The PDK used here is ASAP7 with modified .lib files: the timing, capacitance and power values were changed, while the .lef, .gds and wire RC files are unchanged. All results below are for the modified .lib, and differ from what the original PDK gives.

--- config.mk ---
export PLATFORM = asap7
export DESIGN_NAME = user_core_nmi_bridge_flat
export DESIGN_NICKNAME = d
export VERILOG_FILES = /design/src/rtl/user_core_nmi_bridge_if.sv /design/src/rtl/user_core_nmi_bridge.sv /design/src/flat_wrapper.sv
export SDC_FILE = /design/constraint.sdc
export NUM_CORES = 1
export LEC_CHECK = 0
export ABC_CLOCK_PERIOD_IN_PS = 435
export BC_NLDM_LIB_FILES = /design/modified/asap7sc7p5t_AO_RVT_FF_nldm_211120.lib /design/modified/asap7sc7p5t_INVBUF_RVT_FF_nldm_220122.lib /design/modified/asap7sc7p5t_OA_RVT_FF_nldm_211120.lib /design/modified/asap7sc7p5t_SIMPLE_RVT_FF_nldm_211120.lib /design/modified/asap7sc7p5t_SEQ_RVT_FF_nldm_220123.lib
export CAP_MARGIN = 10
export CORE_MARGIN = 1.2
export CORE_UTILIZATION = 27
export CORNER = BC
export CTS_CLUSTER_DIAMETER = 30
export DETAILED_ROUTE_END_ITERATION = 7
export DONT_BUFFER_PORTS = 1
export GPL_TIMING_DRIVEN = 0
export SYNTH_ARGS = -nofsm -noshare
export SYNTH_HDL_FRONTEND = slang
export SYNTH_SLANG_ARGS = --single-unit
--- constraint.sdc ---
# times in ps, capacitances in fF
create_clock -name clk_i -period 435 [get_ports clk_i]
set_clock_uncertainty 15 [all_clocks]
set_input_delay 108.75 -clock clk_i [delete_from_list [all_inputs] [get_ports clk_i]]
set_output_delay 108.75 -clock clk_i [all_outputs]
set_load 2 [all_outputs]
--- src/rtl/user_core_nmi_bridge_if.sv ---
// rtl/user_core_nmi_bridge_if.sv - NMI bus interface between user core bridge and fabric
interface nmi_if;
  logic        valid;
  logic [31:0] addr;
  logic [31:0] wdata;
  logic [3:0]  wstrb;
  logic        ready;
  logic [31:0] rdata;

  modport master (output valid, addr, wdata, wstrb, input ready, rdata);
  modport slave  (input valid, addr, wdata, wstrb, output ready, rdata);
endinterface

--- src/rtl/user_core_nmi_bridge.sv ---
// rtl/user_core_nmi_bridge.sv - user core to NMI bridge with posted-write buffer and read ordering
module user_core_nmi_bridge #(
  parameter logic [4:0]  ID          = 5'd31,
  parameter int          WBUF_DEPTH  = 4,
  parameter int          TIMEOUT_CYC = 255,
  parameter logic [31:0] ERR_DATA    = 32'hDEAD_BEEF,
  parameter logic [31:0] IRQ_MASK    = 32'hFFFF_FFFF
) (
  input  logic        clk_i,
  input  logic        rst_n_i,
  input  logic [31:0] core_addr_i,
  input  logic [31:0] core_wdata_i,
  input  logic [3:0]  core_wmask_i,
  input  logic        core_rstrb_i,
  output logic [31:0] core_rdata_o,
  output logic        core_rbusy_o,
  output logic        core_wbusy_o,
  input  logic [31:0] irq_i,
  output logic        core_irq_o,
  output logic        err_o,
  nmi_if.master       nmi
);

  localparam int PW = (WBUF_DEPTH > 1) ? $clog2(WBUF_DEPTH) : 1;
  localparam int CW = $clog2(WBUF_DEPTH + 1);
  localparam logic [PW-1:0] PTR_LAST = PW'(WBUF_DEPTH - 1);
  localparam logic [CW-1:0] CNT_FULL = CW'(WBUF_DEPTH);
  localparam logic [15:0]   TMO_LAST = 16'(TIMEOUT_CYC - 1);

  typedef enum logic [1:0] {IDLE, WR, RD, DONE} state_e;

  typedef struct packed {
    logic [31:0] addr;
    logic [31:0] wdata;
    logic [3:0]  wmask;
  } wentry_t;

  // slot id is informational only
  logic unused_id;
  assign unused_id = ^ID;

  wentry_t       mem_q [WBUF_DEPTH];
  state_e        state_q, state_d;
  logic [PW-1:0] wr_ptr_q, wr_ptr_d, rd_ptr_q, rd_ptr_d;
  logic [CW-1:0] count_q, count_d;
  logic [15:0]   tmo_q, tmo_d;
  logic          rd_pend_q, rd_pend_d;
  logic [31:0]   rd_addr_q, rd_addr_d;
  logic [31:0]   rdata_q, rdata_d;
  logic          wbusy_q, wbusy_d;
  logic          irq_q, irq_d;
  logic          err_q, err_d;
  logic          push, pop, full, tmo_hit;
  wentry_t       head;

  assign full    = (count_q == CNT_FULL);
  assign head    = mem_q[rd_ptr_q];
  assign tmo_hit = !nmi.ready && (tmo_q == TMO_LAST);

  // bus outputs come straight from registered state so they hold steady while valid
  assign nmi.valid = (state_q == WR) || (state_q == RD);
  assign nmi.addr  = (state_q == WR) ? head.addr  : (state_q == RD) ? rd_addr_q : 32'h0;
  assign nmi.wdata = (state_q == WR) ? head.wdata : 32'h0;
  assign nmi.wstrb = (state_q == WR) ? head.wmask : 4'h0;

  assign core_rdata_o = rdata_q;
  assign core_rbusy_o = rd_pend_q;
  assign core_wbusy_o = wbusy_q;
  assign core_irq_o   = irq_q;
  assign err_o        = err_q;

  // next-state: write buffer, read capture, transaction FSM, timeout and error tracking
  always_comb begin
    state_d   = state_q;
    wr_ptr_d  = wr_ptr_q;
    rd_ptr_d  = rd_ptr_q;
    count_d   = count_q;
    tmo_d     = '0;
    rd_pend_d = rd_pend_q;
    rd_addr_d = rd_addr_q;
    rdata_d   = rdata_q;
    err_d     = err_q;
    pop       = 1'b0;
    push      = (core_wmask_i != 4'h0) && !full;

    if ((core_wmask_i != 4'h0) && full) err_d = 1'b1;

    if (core_rstrb_i) begin
      if (rd_pend_q) begin
        err_d = 1'b1;
      end else begin
        rd_pend_d = 1'b1;
        rd_addr_d = core_addr_i;
      end
    end

    case (state_q)
      IDLE: begin
        // buffered writes always drain before a read goes out
        if (count_q != '0) state_d = WR;
        else if (rd_pend_q) state_d = RD;
      end
      WR: begin
        if (nmi.ready || tmo_hit) begin
          pop     = 1'b1;
          state_d = IDLE;
          if (tmo_hit) err_d = 1'b1;
        end else begin
          tmo_d = tmo_q + 16'd1;
        end
      end
      RD: begin
        if (nmi.ready) begin
          rdata_d   = nmi.rdata;
          rd_pend_d = 1'b0;
          state_d   = DONE;
        end else if (tmo_hit) begin
          rdata_d   = ERR_DATA;
          rd_pend_d = 1'b0;
          err_d     = 1'b1;
          state_d   = IDLE;
        end else begin
          tmo_d = tmo_q + 16'd1;
        end
      end
      DONE:    state_d = IDLE;
      default: state_d = IDLE;
    endcase

    if (push) wr_ptr_d = (wr_ptr_q == PTR_LAST) ? '0 : wr_ptr_q + 1'b1;
    if (pop)  rd_ptr_d = (rd_ptr_q == PTR_LAST) ? '0 : rd_ptr_q + 1'b1;
    case ({push, pop})
      2'b10:   count_d = count_q + 1'b1;
      2'b01:   count_d = count_q - 1'b1;
      default: count_d = count_q;
    endcase

    wbusy_d = (count_d == CNT_FULL);
    irq_d   = |(irq_i & IRQ_MASK);
  end

  // control and status registers
  always_ff @(posedge clk_i or negedge rst_n_i) begin
    if (!rst_n_i) begin
      state_q   <= IDLE;
      wr_ptr_q  <= '0;
      rd_ptr_q  <= '0;
      count_q   <= '0;
      tmo_q     <= '0;
      rd_pend_q <= 1'b0;
      rd_addr_q <= '0;
      rdata_q   <= '0;
      wbusy_q   <= 1'b0;
      irq_q     <= 1'b0;
      err_q     <= 1'b0;
    end else begin
      state_q   <= state_d;
      wr_ptr_q  <= wr_ptr_d;
      rd_ptr_q  <= rd_ptr_d;
      count_q   <= count_d;
      tmo_q     <= tmo_d;
      rd_pend_q <= rd_pend_d;
      rd_addr_q <= rd_addr_d;
      rdata_q   <= rdata_d;
      wbusy_q   <= wbusy_d;
      irq_q     <= irq_d;
      err_q     <= err_d;
    end
  end

  // buffer storage; contents are don't-care while the count says empty
  always_ff @(posedge clk_i) begin
    if (push) mem_q[wr_ptr_q] <= '{addr: core_addr_i, wdata: core_wdata_i, wmask: core_wmask_i};
  end

endmodule

--- src/flat_wrapper.sv ---
// flat-port wrapper written by rule: the top's interface ports become plain ports
module user_core_nmi_bridge_flat 
#(
  parameter logic [4:0]  ID          = 5'd31,
  parameter int          WBUF_DEPTH  = 4,
  parameter int          TIMEOUT_CYC = 255,
  parameter logic [31:0] ERR_DATA    = 32'hDEAD_BEEF,
  parameter logic [31:0] IRQ_MASK    = 32'hFFFF_FFFF
)
  (clk_i, rst_n_i, core_addr_i, core_wdata_i, core_wmask_i, core_rstrb_i, core_rdata_o, core_rbusy_o, core_wbusy_o, irq_i, core_irq_o, err_o, nmi_valid, nmi_addr, nmi_wdata, nmi_wstrb, nmi_ready, nmi_rdata);
  nmi_if nmi_i ();
  input  logic clk_i;
  input  logic rst_n_i;
  input  logic [31:0] core_addr_i;
  input  logic [31:0] core_wdata_i;
  input  logic [3:0] core_wmask_i;
  input  logic core_rstrb_i;
  output logic [31:0] core_rdata_o;
  output logic core_rbusy_o;
  output logic core_wbusy_o;
  input  logic [31:0] irq_i;
  output logic core_irq_o;
  output logic err_o;
  output wire logic [$bits(nmi_i.valid)-1:0] nmi_valid;
  output wire logic [$bits(nmi_i.addr)-1:0] nmi_addr;
  output wire logic [$bits(nmi_i.wdata)-1:0] nmi_wdata;
  output wire logic [$bits(nmi_i.wstrb)-1:0] nmi_wstrb;
  input wire logic [$bits(nmi_i.ready)-1:0] nmi_ready;
  input wire logic [$bits(nmi_i.rdata)-1:0] nmi_rdata;
  assign nmi_valid = nmi_i.valid;
  assign nmi_addr = nmi_i.addr;
  assign nmi_wdata = nmi_i.wdata;
  assign nmi_wstrb = nmi_i.wstrb;
  assign nmi_i.ready = nmi_ready;
  assign nmi_i.rdata = nmi_rdata;
  user_core_nmi_bridge #(.ID(ID), .WBUF_DEPTH(WBUF_DEPTH), .TIMEOUT_CYC(TIMEOUT_CYC), .ERR_DATA(ERR_DATA), .IRQ_MASK(IRQ_MASK)) u_core (.clk_i(clk_i), .rst_n_i(rst_n_i), .core_addr_i(core_addr_i), .core_wdata_i(core_wdata_i), .core_wmask_i(core_wmask_i), .core_rstrb_i(core_rstrb_i), .core_rdata_o(core_rdata_o), .core_rbusy_o(core_rbusy_o), .core_wbusy_o(core_wbusy_o), .irq_i(irq_i), .core_irq_o(core_irq_o), .err_o(err_o), .nmi(nmi_i));
endmodule
--- asap7_excerpts/config.mk ---
# From asap7/config.mk (excerpt)
# The design's config.mk overrides what is set with ?=.
export DONT_USE_CELLS          = *x1p*_ASAP7* *xp*_ASAP7*
export DONT_USE_CELLS          += SDF* ICG*
export MIN_ROUTING_LAYER       ?= M2
export MIN_CLK_ROUTING_LAYER   ?= M4
export MAX_ROUTING_LAYER       ?= M7
--- asap7_excerpts/tech.lef ---
# From asap7/lef/asap7_tech_1x_201209.lef (excerpt)
LAYER M1
  TYPE ROUTING ;
  DIRECTION VERTICAL ;
  PITCH 0.036 ;
  WIDTH 0.018 ;
END M1
LAYER M2
  TYPE ROUTING ;
  DIRECTION HORIZONTAL ;
  WIDTH 0.018 ;
  PITCH 0.045 0.036 ;
END M2
LAYER M3
  TYPE ROUTING ;
  DIRECTION VERTICAL ;
  PITCH 0.036 ;
  WIDTH 0.018 ;
END M3
LAYER M4
  TYPE ROUTING ;
  DIRECTION HORIZONTAL ;
  PITCH 0.048 ;
  WIDTH 0.024 ;
END M4
LAYER M5
  TYPE ROUTING ;
  DIRECTION VERTICAL ;
  PITCH 0.048 ;
  WIDTH 0.024 ;
END M5
LAYER M6
  TYPE ROUTING ;
  DIRECTION HORIZONTAL ;
  PITCH 0.064 ;
  WIDTH 0.032 ;
END M6
LAYER M7
  TYPE ROUTING ;
  DIRECTION VERTICAL ;
  PITCH 0.064 ;
  WIDTH 0.032 ;
  TYPE ROUTING ;
  DIRECTION VERTICAL ;
END M7
# From asap7/lef/asap7sc7p5t_28_R_1x_220121a.lef (excerpt)
SITE asap7sc7p5t
  CLASS CORE ;
  SIZE 0.054 BY 0.270 ;
END asap7sc7p5t
--- asap7_excerpts/setRC.tcl ---
# From asap7/setRC.tcl (excerpt)
# Resistance in kohm and capacitance in fF, per um of wire. Final timing uses extracted values instead.
set_layer_rc -layer M2 -resistance 4.62311E-02 -capacitance 1.84542E-01
set_layer_rc -layer M3 -resistance 3.63251E-02 -capacitance 1.53955E-01
set_layer_rc -layer M4 -resistance 2.03083E-02 -capacitance 1.89434E-01
set_layer_rc -layer M5 -resistance 1.93005E-02 -capacitance 1.71593E-01
set_layer_rc -layer M6 -resistance 1.18619E-02 -capacitance 1.76146E-01
set_layer_rc -layer M7 -resistance 1.25311E-02 -capacitance 1.47030E-01
set_wire_rc -signal -resistance 3.23151E-02 -capacitance 1.73323E-01
set_wire_rc -clock -resistance 5.13971E-02 -capacitance 1.44549E-01
--- asap7_excerpts/modified/cells.lib ---
/* modified .lib (not the original values) */
/* An excerpt, not the whole library; the values are the modified ones that the flow read. It holds,
   for a selection of cell families, the type with the most total area after synthesis of run 1.
   Some cells of the worst setup path after layout of run 1 are included. Some of that path's arcs
   have their delay table, with only the index points near the path's slews and loads. Where several
   tables fit an arc's edges, the slowest sets its delay; tables that set no delay on this path are
   left out. The other tables are samples, cut to their first index points. Units and nominal
   conditions, the same in each file, are given once. Other cells, attributes and tables are
   omitted. */
/* /design/modified/asap7sc7p5t_AO_RVT_FF_nldm_211120.lib (modified) */
library (asap7sc7p5t_AO_RVT_FF_nldm_211120) {
  delay_model : table_lookup;
  capacitive_load_unit (1,ff);
  leakage_power_unit : "1pW";
  time_unit : "1ps";
  voltage_unit : "1V";
  input_threshold_pct_fall : 50;
  input_threshold_pct_rise : 50;
  nom_voltage : 0.77;
  output_threshold_pct_fall : 50;
  output_threshold_pct_rise : 50;
  slew_lower_threshold_pct_fall : 10;
  slew_lower_threshold_pct_rise : 10;
  slew_upper_threshold_pct_fall : 90;
  slew_upper_threshold_pct_rise : 90;
  lu_table_template (delay_template_7x7_x1) {
    variable_1 : input_net_transition;
    variable_2 : total_output_net_capacitance;
  }
  power_lut_template (power_template_7x7_x1) {
    variable_1 : input_transition_time;
    variable_2 : total_output_net_capacitance;
  }
  cell (AO21x1_ASAP7_75t_R) {
    area : 0.08748;
    leakage_power () {
      value : 68.8927;
    }
    pin (Y) {
      direction : output;
      function : "(A1 * A2) + (B)";
      max_capacitance : 46.08;
      timing () {
        related_pin : "B";
        timing_sense : positive_unate;
        timing_type : combinational;
        when : "(!A1 * A2)";
        cell_fall (delay_template_7x7_x1) {
          index_1 ("5, 10, 20, 40");
          index_2 ("0.72, 1.44, 2.88");
          values ( \
            "22.6287, 25.925, 31.6516", \
            "24.3121, 27.611, 33.3206", \
            "27.4658, 30.7975, 36.5415", \
            "32.3359, 35.7949, 41.657" \
          );
        }
      }
      internal_power () {
        related_pin : "B";
        when : "(!A1 * !A2)";
        rise_power (power_template_7x7_x1) {
          index_1 ("5, 10, 20");
          index_2 ("0.72, 1.44, 2.88");
          values ( \
            "0.112107, 0.117381, 0.121954", \
            "0.106724, 0.111064, 0.115798", \
            "0.103572, 0.107506, 0.112505" \
          );
        }
      }
    }
    pin (A1) {
      direction : input;
      capacitance : 0.576607;
    }
    pin (A2) {
      direction : input;
      capacitance : 0.589781;
    }
    pin (B) {
      direction : input;
      capacitance : 0.590051;
    }
  }
}
/* /design/modified/asap7sc7p5t_INVBUF_RVT_FF_nldm_220122.lib (modified) */
library (asap7sc7p5t_INVBUF_RVT_FF_nldm_211120) {
  lu_table_template (delay_template_7x7_x1) {
    variable_1 : input_net_transition;
    variable_2 : total_output_net_capacitance;
  }
  cell (BUFx2_ASAP7_75t_R) {
    area : 0.0729;
    leakage_power () {
      value : 50.4476;
    }
    pin (Y) {
      direction : output;
      function : "A";
      max_capacitance : 92.16;
      timing () {
        related_pin : "A";
        timing_sense : positive_unate;
        timing_type : combinational;
        cell_fall (delay_template_7x7_x1) {
          index_1 ("20, 40");
          index_2 ("5.76, 11.52");
          values ( \
            "20.7847, 26.7168", \
            "25.096, 31.1059" \
          );
        }
      }
    }
    pin (A) {
      direction : input;
      capacitance : 0.484715;
    }
  }
  cell (INVx1_ASAP7_75t_R) {
    area : 0.04374;
    leakage_power () {
      value : 21.2005;
    }
    pin (Y) {
      direction : output;
      function : "!A";
      max_capacitance : 46.08;
      timing () {
        related_pin : "A";
        timing_sense : negative_unate;
        timing_type : combinational;
        cell_rise (delay_template_7x7_x1) {
          index_1 ("5, 10, 20");
          index_2 ("0.72, 1.44");
          values ( \
            "5.86879, 8.10032", \
            "7.5389, 10.0005", \
            "9.90243, 13.1722" \
          );
        }
      }
    }
    pin (A) {
      direction : input;
      capacitance : 0.799948;
    }
  }
}
/* /design/modified/asap7sc7p5t_OA_RVT_FF_nldm_211120.lib (modified) */
library (asap7sc7p5t_OA_RVT_FF_nldm_211120) {
  lu_table_template (delay_template_7x7_x1) {
    variable_1 : input_net_transition;
    variable_2 : total_output_net_capacitance;
  }
  cell (OA211x2_ASAP7_75t_R) {
    area : 0.11664;
    leakage_power () {
      value : 49.4415;
    }
    pin (Y) {
      direction : output;
      function : "(A1 * B * C) + (A2 * B * C)";
      max_capacitance : 92.16;
    }
    pin (A1) {
      direction : input;
      capacitance : 0.584459;
    }
    pin (A2) {
      direction : input;
      capacitance : 0.616053;
    }
    pin (B) {
      direction : input;
      capacitance : 0.471978;
    }
    pin (C) {
      direction : input;
      capacitance : 0.483042;
    }
  }
  cell (OAI21x1_ASAP7_75t_R) {
    area : 0.11664;
    pin (Y) {
      direction : output;
      function : "(!A1 * !A2) + (!B)";
      max_capacitance : 46.08;
      timing () {
        related_pin : "B";
        timing_sense : negative_unate;
        timing_type : combinational;
        when : "(!A1 * A2)";
        cell_rise (delay_template_7x7_x1) {
          index_1 ("10, 20, 40");
          index_2 ("1.44, 2.88, 5.76, 11.52");
          values ( \
            "8.91765, 11.6449, 16.5569, 26.2694", \
            "11.7018, 15.265, 20.9505, 30.6849", \
            "15.482, 20.3424, 27.8881, 39.4275" \
          );
        }
      }
    }
    pin (A1) {
      direction : input;
      capacitance : 1.33835;
    }
    pin (A2) {
      direction : input;
      capacitance : 1.16523;
    }
    pin (B) {
      direction : input;
      capacitance : 1.4892;
    }
  }
}
/* /design/modified/asap7sc7p5t_SIMPLE_RVT_FF_nldm_211120.lib (modified) */
library (asap7sc7p5t_SIMPLE_RVT_FF_nldm_250407) {
  lu_table_template (delay_template_7x7) {
    variable_1 : input_net_transition;
    variable_2 : total_output_net_capacitance;
  }
  power_lut_template (power_template_7x7) {
    variable_1 : input_transition_time;
    variable_2 : total_output_net_capacitance;
  }
  cell (AND2x2_ASAP7_75t_R) {
    area : 0.08748;
    cell_leakage_power : 47.5225;
    leakage_power () {
      value : 47.5225;
    }
    pin (Y) {
      direction : output;
      function : "(A * B)";
      max_capacitance : 92.16;
      timing () {
        related_pin : "A";
        timing_sense : positive_unate;
        timing_type : combinational;
        cell_fall (delay_template_7x7) {
          index_1 ("10, 20, 40");
          index_2 ("1.44, 2.88, 5.76");
          values ( \
            "22.2612, 25.3072, 30.491", \
            "26.7512, 29.7987, 34.988", \
            "33.8602, 37.0421, 42.3444" \
          );
        }
      }
    }
    pin (A) {
      direction : input;
      capacitance : 0.497664;
    }
    pin (B) {
      direction : input;
      capacitance : 0.50777;
    }
  }
  cell (NAND2x1_ASAP7_75t_R) {
    area : 0.08748;
    cell_leakage_power : 52.5764;
    leakage_power () {
      value : 52.5764;
    }
    pin (Y) {
      direction : output;
      function : "(!A) + (!B)";
      max_capacitance : 46.08;
      timing () {
        related_pin : "A";
        timing_sense : negative_unate;
        timing_type : combinational;
        cell_rise (delay_template_7x7) {
          index_1 ("5, 10");
          index_2 ("0.72, 1.44");
          values ( \
            "8.06514, 10.1475", \
            "9.76974, 11.8645" \
          );
        }
      }
    }
    pin (A) {
      direction : input;
      capacitance : 0.917133;
    }
    pin (B) {
      direction : input;
      capacitance : 0.918467;
    }
  }
  cell (NOR2x1_ASAP7_75t_R) {
    area : 0.08748;
    cell_leakage_power : 38.0745;
    leakage_power () {
      value : 38.0745;
    }
    pin (Y) {
      direction : output;
      function : "(!A * !B)";
      max_capacitance : 46.08;
      timing () {
        related_pin : "A";
        timing_sense : negative_unate;
        timing_type : combinational;
        cell_rise (delay_template_7x7) {
          index_1 ("5, 10, 20");
          index_2 ("0.72, 1.44, 2.88");
          values ( \
            "5.83477, 7.45926, 10.6366", \
            "6.88282, 8.55916, 11.7524", \
            "8.23304, 10.2317, 13.7799" \
          );
        }
      }
      internal_power () {
        related_pin : "B";
        rise_power (power_template_7x7) {
          index_1 ("5, 10, 20");
          index_2 ("0.72, 1.44, 2.88");
          values ( \
            "0.728471, 0.745306, 0.758846", \
            "0.709754, 0.723715, 0.742114", \
            "0.706446, 0.71353, 0.725264" \
          );
        }
      }
    }
    pin (A) {
      direction : input;
      capacitance : 0.980496;
    }
    pin (B) {
      direction : input;
      capacitance : 0.993771;
    }
  }
  cell (OR4x1_ASAP7_75t_R) {
    area : 0.10206;
    cell_leakage_power : 53.2663;
    leakage_power () {
      value : 53.2663;
    }
    pin (Y) {
      direction : output;
      function : "(A) + (B) + (C) + (D)";
      max_capacitance : 46.08;
      timing () {
        related_pin : "A";
        timing_sense : positive_unate;
        timing_type : combinational;
        cell_rise (delay_template_7x7) {
          index_1 ("5, 10");
          index_2 ("0.72, 1.44, 2.88");
          values ( \
            "15.003, 18.1007, 23.9102", \
            "17.1466, 20.2481, 26.0746" \
          );
        }
      }
    }
    pin (A) {
      direction : input;
      capacitance : 0.610945;
    }
    pin (B) {
      direction : input;
      capacitance : 0.57069;
    }
    pin (C) {
      direction : input;
      capacitance : 0.569471;
    }
    pin (D) {
      direction : input;
      capacitance : 0.586312;
    }
  }
  cell (TIEHIx1_ASAP7_75t_R) {
    area : 0.04374;
    cell_leakage_power : 0.415126;
    leakage_power () {
      value : 0.415126;
    }
    pin (H) {
      direction : output;
      function : "1";
    }
  }
  cell (XNOR2x2_ASAP7_75t_R) {
    area : 0.16038;
    cell_leakage_power : 104.968;
    leakage_power () {
      value : 104.968;
    }
    pin (Y) {
      direction : output;
      function : "(A * B) + (!A * !B)";
      max_capacitance : 92.16;
      timing () {
        related_pin : "A";
        timing_sense : non_unate;
        timing_type : combinational;
        cell_rise (delay_template_7x7) {
          index_1 ("5, 10, 20");
          index_2 ("1.44, 2.88");
          values ( \
            "24.675, 27.3732", \
            "26.0499, 28.7546", \
            "28.4564, 31.1575" \
          );
        }
      }
    }
    pin (A) {
      direction : input;
      capacitance : 0.887437;
    }
    pin (B) {
      direction : input;
      capacitance : 0.831759;
    }
  }
}
/* /design/modified/asap7sc7p5t_SEQ_RVT_FF_nldm_220123.lib (modified) */
library (asap7sc7p5t_SEQ_RVT_FF_nldm_220123) {
  lu_table_template (delay_template_7x7) {
    variable_1 : input_net_transition;
    variable_2 : total_output_net_capacitance;
  }
  power_lut_template (passive_power_template_7x1) {
    variable_1 : input_transition_time;
  }
  cell (DFFASRHQNx1_ASAP7_75t_R) {
    area : 0.37908;
    pin (QN) {
      direction : output;
      function : "IQN";
      max_capacitance : 46.08;
      timing () {
        related_pin : "CLK";
        timing_sense : non_unate;
        timing_type : rising_edge;
        cell_fall (delay_template_7x7) {
          index_1 ("5, 10");
          index_2 ("0.72, 1.44, 2.88");
          values ( \
            "39.079, 43.2715, 50.0296", \
            "40.7184, 44.9164, 51.6751" \
          );
        }
      }
    }
    pin (CLK) {
      direction : input;
      capacitance : 0.392459;
    }
    pin (D) {
      direction : input;
      capacitance : 0.486275;
    }
    pin (RESETN) {
      direction : input;
      capacitance : 0.626269;
    }
    pin (SETN) {
      direction : input;
      capacitance : 0.908279;
    }
    ff (IQN,IQNN) {
      clear : "!SETN";
      clocked_on : "CLK";
      next_state : "!D";
      preset : "!RESETN";
    }
  }
  cell (DFFHQNx1_ASAP7_75t_R) {
    area : 0.2916;
    leakage_power () {
      value : 113.024;
    }
    pin (QN) {
      direction : output;
      function : "IQN";
      max_capacitance : 46.08;
    }
    pin (CLK) {
      direction : input;
      capacitance : 0.407168;
      internal_power () {
        when : "(!D * !QN)";
        fall_power (passive_power_template_7x1) {
          index_1 ("5, 10");
          values ( \
            "0.978117, 0.970222" \
          );
        }
      }
    }
    pin (D) {
      direction : input;
      capacitance : 0.484653;
    }
    ff (IQN,IQNN) {
      clocked_on : "CLK";
      next_state : "!D";
    }
  }
}
(results with the modified .lib)
Use of the excerpt's cells after synthesis of run 1.
Cells by type: DFFHQNx1 (number 272, total area 79.315 um^2); AO21x1 (number 434, total area 37.966 um^2); DFFASRHQNx1 (number 93, total area 35.254 um^2); NOR2x1 (number 306, total area 26.769 um^2); BUFx2 (number 132, total area 9.623 um^2); OA211x2 (number 72, total area 8.398 um^2); NAND2x1 (number 91, total area 7.961 um^2); AND2x2 (number 73, total area 6.386 um^2); INVx1 (number 145, total area 6.342 um^2); OAI21x1 (number 36, total area 4.199 um^2); XNOR2x2 (number 8, total area 1.283 um^2); OR4x1 (number 8, total area 0.816 um^2); TIEHIx1 (number 1, total area 0.044 um^2); types not in the excerpt (18) (number 128, total area 14.493 um^2); all cells (number 1799, total area 238.850 um^2).

Worst setup path after layout of run 1, arc by arc. With extracted wires. A load is pins plus wire; the timer also models wire resistance, so a delay can differ from the table's value at that load.

Path kind: reg-to-output. Launch clock arrival: 56.2 ps.

Arc by arc: DFFASRHQNx1 (timing arc CLK to QN, transitions rise to fall, input wire delay 0.0 ps, input transition 9.8 ps, load capacitance 1.93 fF, cell delay 47.1 ps, arrival at the output 103.3 ps); BUFx2 (timing arc A to Y, transitions fall to fall, input wire delay 0.1 ps, input transition 23.8 ps, load capacitance 8.69 fF, cell delay 24.0 ps, arrival at the output 127.4 ps); BUFx2 (timing arc A to Y, transitions fall to fall, input wire delay 0.7 ps, input transition 22.9 ps, load capacitance 8.10 fF, cell delay 22.2 ps, arrival at the output 150.4 ps); AND2x2 (timing arc A to Y, transitions fall to fall, input wire delay 2.9 ps, input transition 23.9 ps, load capacitance 0.72 fF, cell delay 26.6 ps, arrival at the output 179.9 ps); AO21x1 (timing arc B to Y, transitions fall to fall, input wire delay 0.1 ps, input transition 7.9 ps, load capacitance 0.65 fF, cell delay 23.3 ps, arrival at the output 203.2 ps); AO21x1 (timing arc A2 to Y, transitions fall to fall, input wire delay 0.0 ps, input transition 11.0 ps, load capacitance 0.82 fF, cell delay 23.3 ps, arrival at the output 226.6 ps); AO21x1 (timing arc B to Y, transitions fall to fall, input wire delay 0.1 ps, input transition 12.1 ps, load capacitance 2.27 fF, cell delay 31.3 ps, arrival at the output 258.0 ps); OAI21x1 (timing arc B to Y, transitions fall to rise, input wire delay 0.5 ps, input transition 22.9 ps, load capacitance 2.93 fF, cell delay 15.8 ps, arrival at the output 274.4 ps).

Arrival: 275.1 ps. Data required time: 311.2 ps. Slack: 36.1 ps.

(results with the modified .lib)
==> results of run 1 <==
-- logic make-up after synthesis --
kind of cell,synth area share (%)
DFF,48.0
AOI/OAI and AO/OA,24.9
other,0.0183
xor gates and xnor gates,0.812
buffers and inverters,6.75
and+or+nand+nor,19.5
-- cell type report --
class,count,area (µm²),share of cell area [%]
clock inverters,9,1.24,0.476
inverters,145,6.34,2.44
plain buffers,133,9.77,3.76
well taps,273,7.96,3.06
tie cells,93,4.07,1.56
flip-flops and latches,365,115,44.0
multi-input cells,1155,108,41.6
clock buffers,31,8.02,3.08
-- power breakdown --
group | internal [µW] | switching [µW]
Combinational | 1740 | 1800
Clock | 640 | 412
Sequential | 3160 | 428
-- cell usage in the layout (no fill, tap or decap), types with 4 or more instances in the layout --
master         n
OR5x1          5
AOI22x1       24
AND3x1        23
TIEHIx1       93
OR3x4          4
NAND2x1       91
OAI21x1       36
AO32x1         9
BUFx2        136
OA211x2       72
OA21x2        41
AND2x2        73
BUFx16f       21
INVx1        145
XNOR2x2        8
DFFASRHQNx1   93
OR2x2          4
AO21x1       434
DFFHQNx1     272
OR4x1          8
NOR2x1       306
-- synth_stat cells (2+ instances only) --
master,n
XOR2x2,3
OR4x2,3
XNOR2x2,8
OA211x2,72
INVx1,145
OR2x4,2
AOI22x1,24
DFFHQNx1,272
AND2x2,73
OR4x1,8
NAND2x1,91
OR3x4,4
NOR2x1,306
OA21x2,41
OR5x1,5
OAI21x1,36
OR3x1,3
AO21x1,434
AND3x1,23
AO32x1,9
DFFASRHQNx1,93
BUFx2,132
OR2x2,4
-- path summary, 6_finish.rpt --
kind | startpoint | end | slack (ps) | cells past startpoint
min in group clk_i | u_core.core_rdata_o[19] | u_core.core_rdata_o[19] | 30 | 1
setup reg to reg | u_core.tmo_q[1] | u_core.tmo_q[15] | 73 | 6
setup / recovery | u_core.rd_ptr_q[0] | nmi_addr[26] | 36 | 7
hold / removal | rst_n_i | u_core.rd_addr_q[13] | 19 | 0
max in group asynchronous | rst_n_i | u_core.core_rdata_o[18] | 332 | 0
hold reg to reg | u_core.core_rdata_o[19] | u_core.core_rdata_o[19] | 30 | 1
-- flip-flops by register name, indices dropped and copies added (netlist names) --
register,flops
u_core.core_irq_o,1
u_core.core_rbusy_o,1
u_core.core_rdata_o,32
u_core.core_wbusy_o,1
u_core.count_q,3
u_core.err_o,1
u_core.mem_q,272
u_core.rd_addr_q,32
u_core.rd_ptr_q,2
u_core.state_q,2
u_core.tmo_q,16
u_core.wr_ptr_q,2
-- routing by layer --
metal | global-route usage, % | wire, µm
M5 | 2.39 | 369
M2 | 15.8 | 2380
M6 | 0 | 3
M3 | 13.5 | 2800
M4 | 2.70 | 685
M7 | 0 | 0
-- through the flow --
step                std cells  cell area [µm²]  util [%]
floorplan                1891              243         -
global route             2204              260      29.8
CTS                      2204              260      29.8
global placement         2164              251      28.7
detailed placement       2164              251      28.7
finish                   2204              260      29.8
-- worst max-delay path: cells and delay by family, from the launching register on --
kind / cells / cell delay [ps]
AOI/OAI and AO/OA: 4 / 94
buffers and inverters: 2 / 46
DFF: 1 / 47
and+or+nand+nor: 1 / 27
==> results.tsv, run 1 <==
stage	metric	value	unit
grt	grt_use_total	7.02	%
final_layout	drive_gt1_share	19.9	%
final_layout	nFillCells	3864	
setup_path	cp_slowest_cell	DFFASRHQNx1	
grt	grt_pass1_vias	15137	
setup_path	worstSetupPathType	register to primary output	
place	hpwl	4530	µm
route	vias_per_cell	7.38	
clocking	htree_num_levels	1	
synth	yosysTopAreaCellShare	33.2	%
status	outcome	complete, no violations	
flow_run	max_cap_viol_count	0	
grt	grt_pass1_wl	9090	µm
sta	finalCritPeriodShare	91.7	%
final_layout	area_delta_synth_final	8.89	%
synth	synth.distinct_cells	31	
clocking	clk_latency	62	ps
grt	grt_max_degree	94	
die	core-area	874	µm²
die	io_pins	241	
synth	yosys_warnings	1	
sta	slew_viol_final	0	
route	ant_nets	0	
place	portBuffers	0	
power_and_ir_drop	power_density	31400	nW/µm²
power_and_ir_drop	vdd.ir_drop.worst	7.83	mV
synth	netlist_area	239	µm²
sta	tightestPinTransition	176	ps
synth	ys_ff_latch	365	
final_layout	diodes	0	
final_layout	layout.nets	2052	
route	wire_per_inst	2.83	µm
sta	hold_slack	19.1	ps
place	gp_congestion	0.554	
synth	yosysTopAreaCell	DFFHQNx1	
clocking	path_clk_slew	10	ps
sta	fin_crit	399	ps
setup_path	crit_fanout	10	
min_path	worst_hold_path_type	input port to asynchronous set/reset pin	
power_and_ir_drop	p_leak	0.101	µW
sta	setup_viol	0	
clocking	cts_sinks	365	
die	die_h	32.1	µm
synth	syn-instance-count	1799	
synth	synthTopCellsByArea	DFFHQNx1 (33%), AO21x1 (16%), DFFASRHQNx1 (15%)	
power_and_ir_drop	p_total	8180	µW
die	die_w	32.1	µm
die	fp-row-count	109	
synth	ys.flop_type	DFFHQNx1	
clocking	cts_resized	0	
clocking	ctsLongestPathBuffers	3	
setup_path	path_cells	BUFx2 > BUFx2 > AND2x2 > AO21x1 > AO21x1 > AO21x1 > OAI21x1	
synth	yosysSeqAreaShare	48.0	%
sta	finalHoldViolCount	0	
clocking	cts_buffers	23	
route	dr.pass1.iters	4	
die	dieArea	1030	µm²
die	start_util	27.3	%
setup_path	crit_path_end_kind	primary output	
setup_path	worstPathRequired	311	ps
sta	layout_setup_ws	36.1	ps
clocking	cts-root-buf	BUFx8	
setup_path	cp-start-kind	register	
synth	async_flop_share	25.5	%
synth	synth_area_per_cell	0.133	µm²
setup_path	crit_top_cell	AO21x1	
grt	overflow	0	
route	drc	0	
place	place_ws	64.3	ps
sta	finalSetupTns	0	ps
setup_path	crit_arrival	275	ps
sta	max_slew_margin	45.0	%
clocking	cts_tree	built	
sta	rsz0062_at_grt	no	
route	first_iter_violations	283	
setup_path	critPathMaxStageDelay	47	ps
route	route.vias.total	16274	
clocking	postCtsSetupBuffers	0	
clocking	postCtsHoldBufs	0	
route	wl	6240	µm
sta	fmax	2510	MHz
No activity file was read; power rests on OpenSTA's default activity.
==> run 2: changes to the inputs <==
Settings changed: CORE_UTILIZATION 27 to 41.
(results with the modified .lib)
==> results.tsv, run 2 (synthesized netlist as in run 1, its figures left out) <==
stage	metric	value	unit	change
sta	finalHoldViolCount	0		unchanged
grt	grt_max_degree	94		unchanged
min_path	worst_hold_path_type	input port to asynchronous set/reset pin		
route	vias_per_cell	7.69		+4.1%
setup_path	crit_path_end_kind	primary output		
power_and_ir_drop	p_switching	2580	µW	-2.1%
sta	tightestPinTransition	161	ps	-15.4 ps
final_layout	drive_gt1_share	19.8	%	-0.093 points
die	die_w	26.5	µm	-17%
power_and_ir_drop	p_leak	0.101	µW	+0.14%
power_and_ir_drop	p_int	5570	µW	+0.57%
clocking	postCtsHoldBufs	0		unchanged
sta	fin_crit	395	ps	-4.19 ps
setup_path	crit_arrival	271	ps	-4 ps
route	dr.pass1.iters	4		unchanged
final_layout	largest_register_ffs	272		unchanged
final_layout	area_delta_synth_final	7.62	%	
setup_path	worst_r2r_endpoint	u_core.tmo_q[15]		
grt	overflow	0		unchanged
status	outcome	complete, no violations		
final_layout	layout_common_cells	AO21x1 (434), NOR2x1 (306), DFFHQNx1 (272), INVx1 (146), BUFx2 (134)		
setup_path	reg2reg_slack	79	ps	+6 ps
place	dp_cells	2067		-4.5%
grt	grt_pass1_wl	8550	µm	-5.9%
setup_path	worstSetupPathType	register to primary output		
flow_run	max_cap_viol_count	0		unchanged
sta	setup_viol	0		unchanged
die	die_h	26.5	µm	-17%
place	portBuffers	0		unchanged
clocking	cts_sinks	365		unchanged
clocking	cts_resized	0		unchanged
setup_path	crit_fanout	10		unchanged
sta	finalCritPeriodShare	90.7	%	-0.96 points
final_layout	fin_util	44.9	%	+15 points
clocking	cts-root-buf	BUFx8		
setup_path	cp-start-kind	register		
clocking	cts_buffers	22		-4.3%
power_and_ir_drop	clkPwrFrac	13.1	%	+0.2 points
power_and_ir_drop	seqPwrFrac	43.9	%	about the same
final_layout	final_common_cell	AO21x1		
final_layout	top_register	u_core.mem_q		
route	wire_per_inst	2.77	µm	-2.2%
sta	rsz0062_at_grt	no		
setup_path	worstPathRequired	311	ps	about the same
power_and_ir_drop	p_comb_share	42.9	%	-0.4 points
clocking	cts_tree	built		
clocking	htree_num_levels	1		unchanged
sta	fmax	2530	MHz	+1.1%
place	gp_congestion	0.555		+0.14%
route	route.vias.total	16190		-0.52%
clocking	ctsLongestPathBuffers	3		unchanged
place	hpwl	4030	µm	-11%
power_and_ir_drop	vdd.ir_drop.worst	6.89	mV	-12%
clocking	postCtsSetupBuffers	0		unchanged
route	first_iter_violations	239		-16%
final_layout	instances_no_fill	2106		-4.4%
sta	hold_slack	17.9	ps	-1.21 ps
route	drc	0		unchanged
sta	max_slew_margin	49.8	%	+4.8 points
grt	grt_pass1_vias	14472		-4.4%
clocking	path_clk_slew	10	ps	about the same
power_and_ir_drop	power_density	31700	nW/µm²	+0.87%
grt	grt_use_total	9.62	%	+2.6 points
power_and_ir_drop	p_total	8150	µW	-0.31%
final_layout	diodes	0		unchanged
die	dieArea	704	µm²	-32%
setup_path	reg2regPathDepth	6		unchanged
sta	slew_viol_final	0		unchanged
route	wl	5830	µm	-6.6%
die	fp-row-count	88		-19%
die	io_pins	241		unchanged
setup_path	r2r-start	u_core.tmo_q[1]		
power_and_ir_drop	swShare	31.7	%	-0.60 points
clocking	clk_latency	57	ps	-5 ps
die	core-area	572	µm²	-35%
route	ant_nets	0		unchanged
die	start_util	41.7	%	+14 points
setup_path	crit_start	u_core.rd_ptr_q[0]		
sta	finalSetupTns	0	ps	unchanged
setup_path	crit_path_end	nmi_addr[26]		
final_layout	layout.nets	2051		-0.049%
## run 2: critical path, cell delays in order (launching register included)
cell and delay, ps:
DFFASRHQNx1 47, BUFx2 23, BUFx2 22, AND2x2 25, AO21x1 23, AO21x1 24, AO21x1 32, OAI21x1 14
## run 2: area by class of cell
cell class,instances,area (µm²)
tap,176,5.13
buffer,133,9.77
multi-input combinational,1155,108
fill,2810,315
sequential,365,115
clock buffer,31,8.51
inverter,145,6.34
tie,93,4.07
clock inverter,8,0.539
## run 2: worst min-delay path by stage
stage | end | cells after the start | slack [ps]
2_1_floorplan | u_core.core_rdata_o[0] | 1 | 28
5_1_grt | u_core.rd_addr_q[12] | 0 | 14
4_1_cts | u_core.rd_addr_q[10] | 0 | 12
3_3_place_gp | u_core.core_rdata_o[25] | 1 | 29
3_5_place_dp | u_core.core_rdata_o[28] | 1 | 30
6_report | u_core.rd_addr_q[12] | 0 | 18
## run 2: per-stage QoR
stage                     setup WS, ps  area, µm²
after global placement            76.2        248
after CTS                         36.4        257
after floorplan                   98.6        243
final                             40.3        257
after detailed placement          74.1        248
after global routing              27.4        257
## run 2: per-layer routing
layer | vias up | wire [µm] | GRT usage, %
M1 | 6075 | - | -
M7 | - | 0 | 0
M6 | 0 | 0 | 0
M3 | 978 | 2610 | 18.3
M5 | 0 | 303 | 2.76
M2 | 8925 | 2290 | 22.5
M4 | 212 | 626 | 3.75
## run 2: power groups by stage
stage	Clock [µW]	Sequential, µW	Combinational [µW]
3_5_place_dp	0	3630	3510
6_report	1070	3580	3500
4_1_cts	1080	3580	3530
2_1_floorplan	0	3590	3070
5_1_grt	1120	3610	3690
3_3_place_gp	0	3620	3500
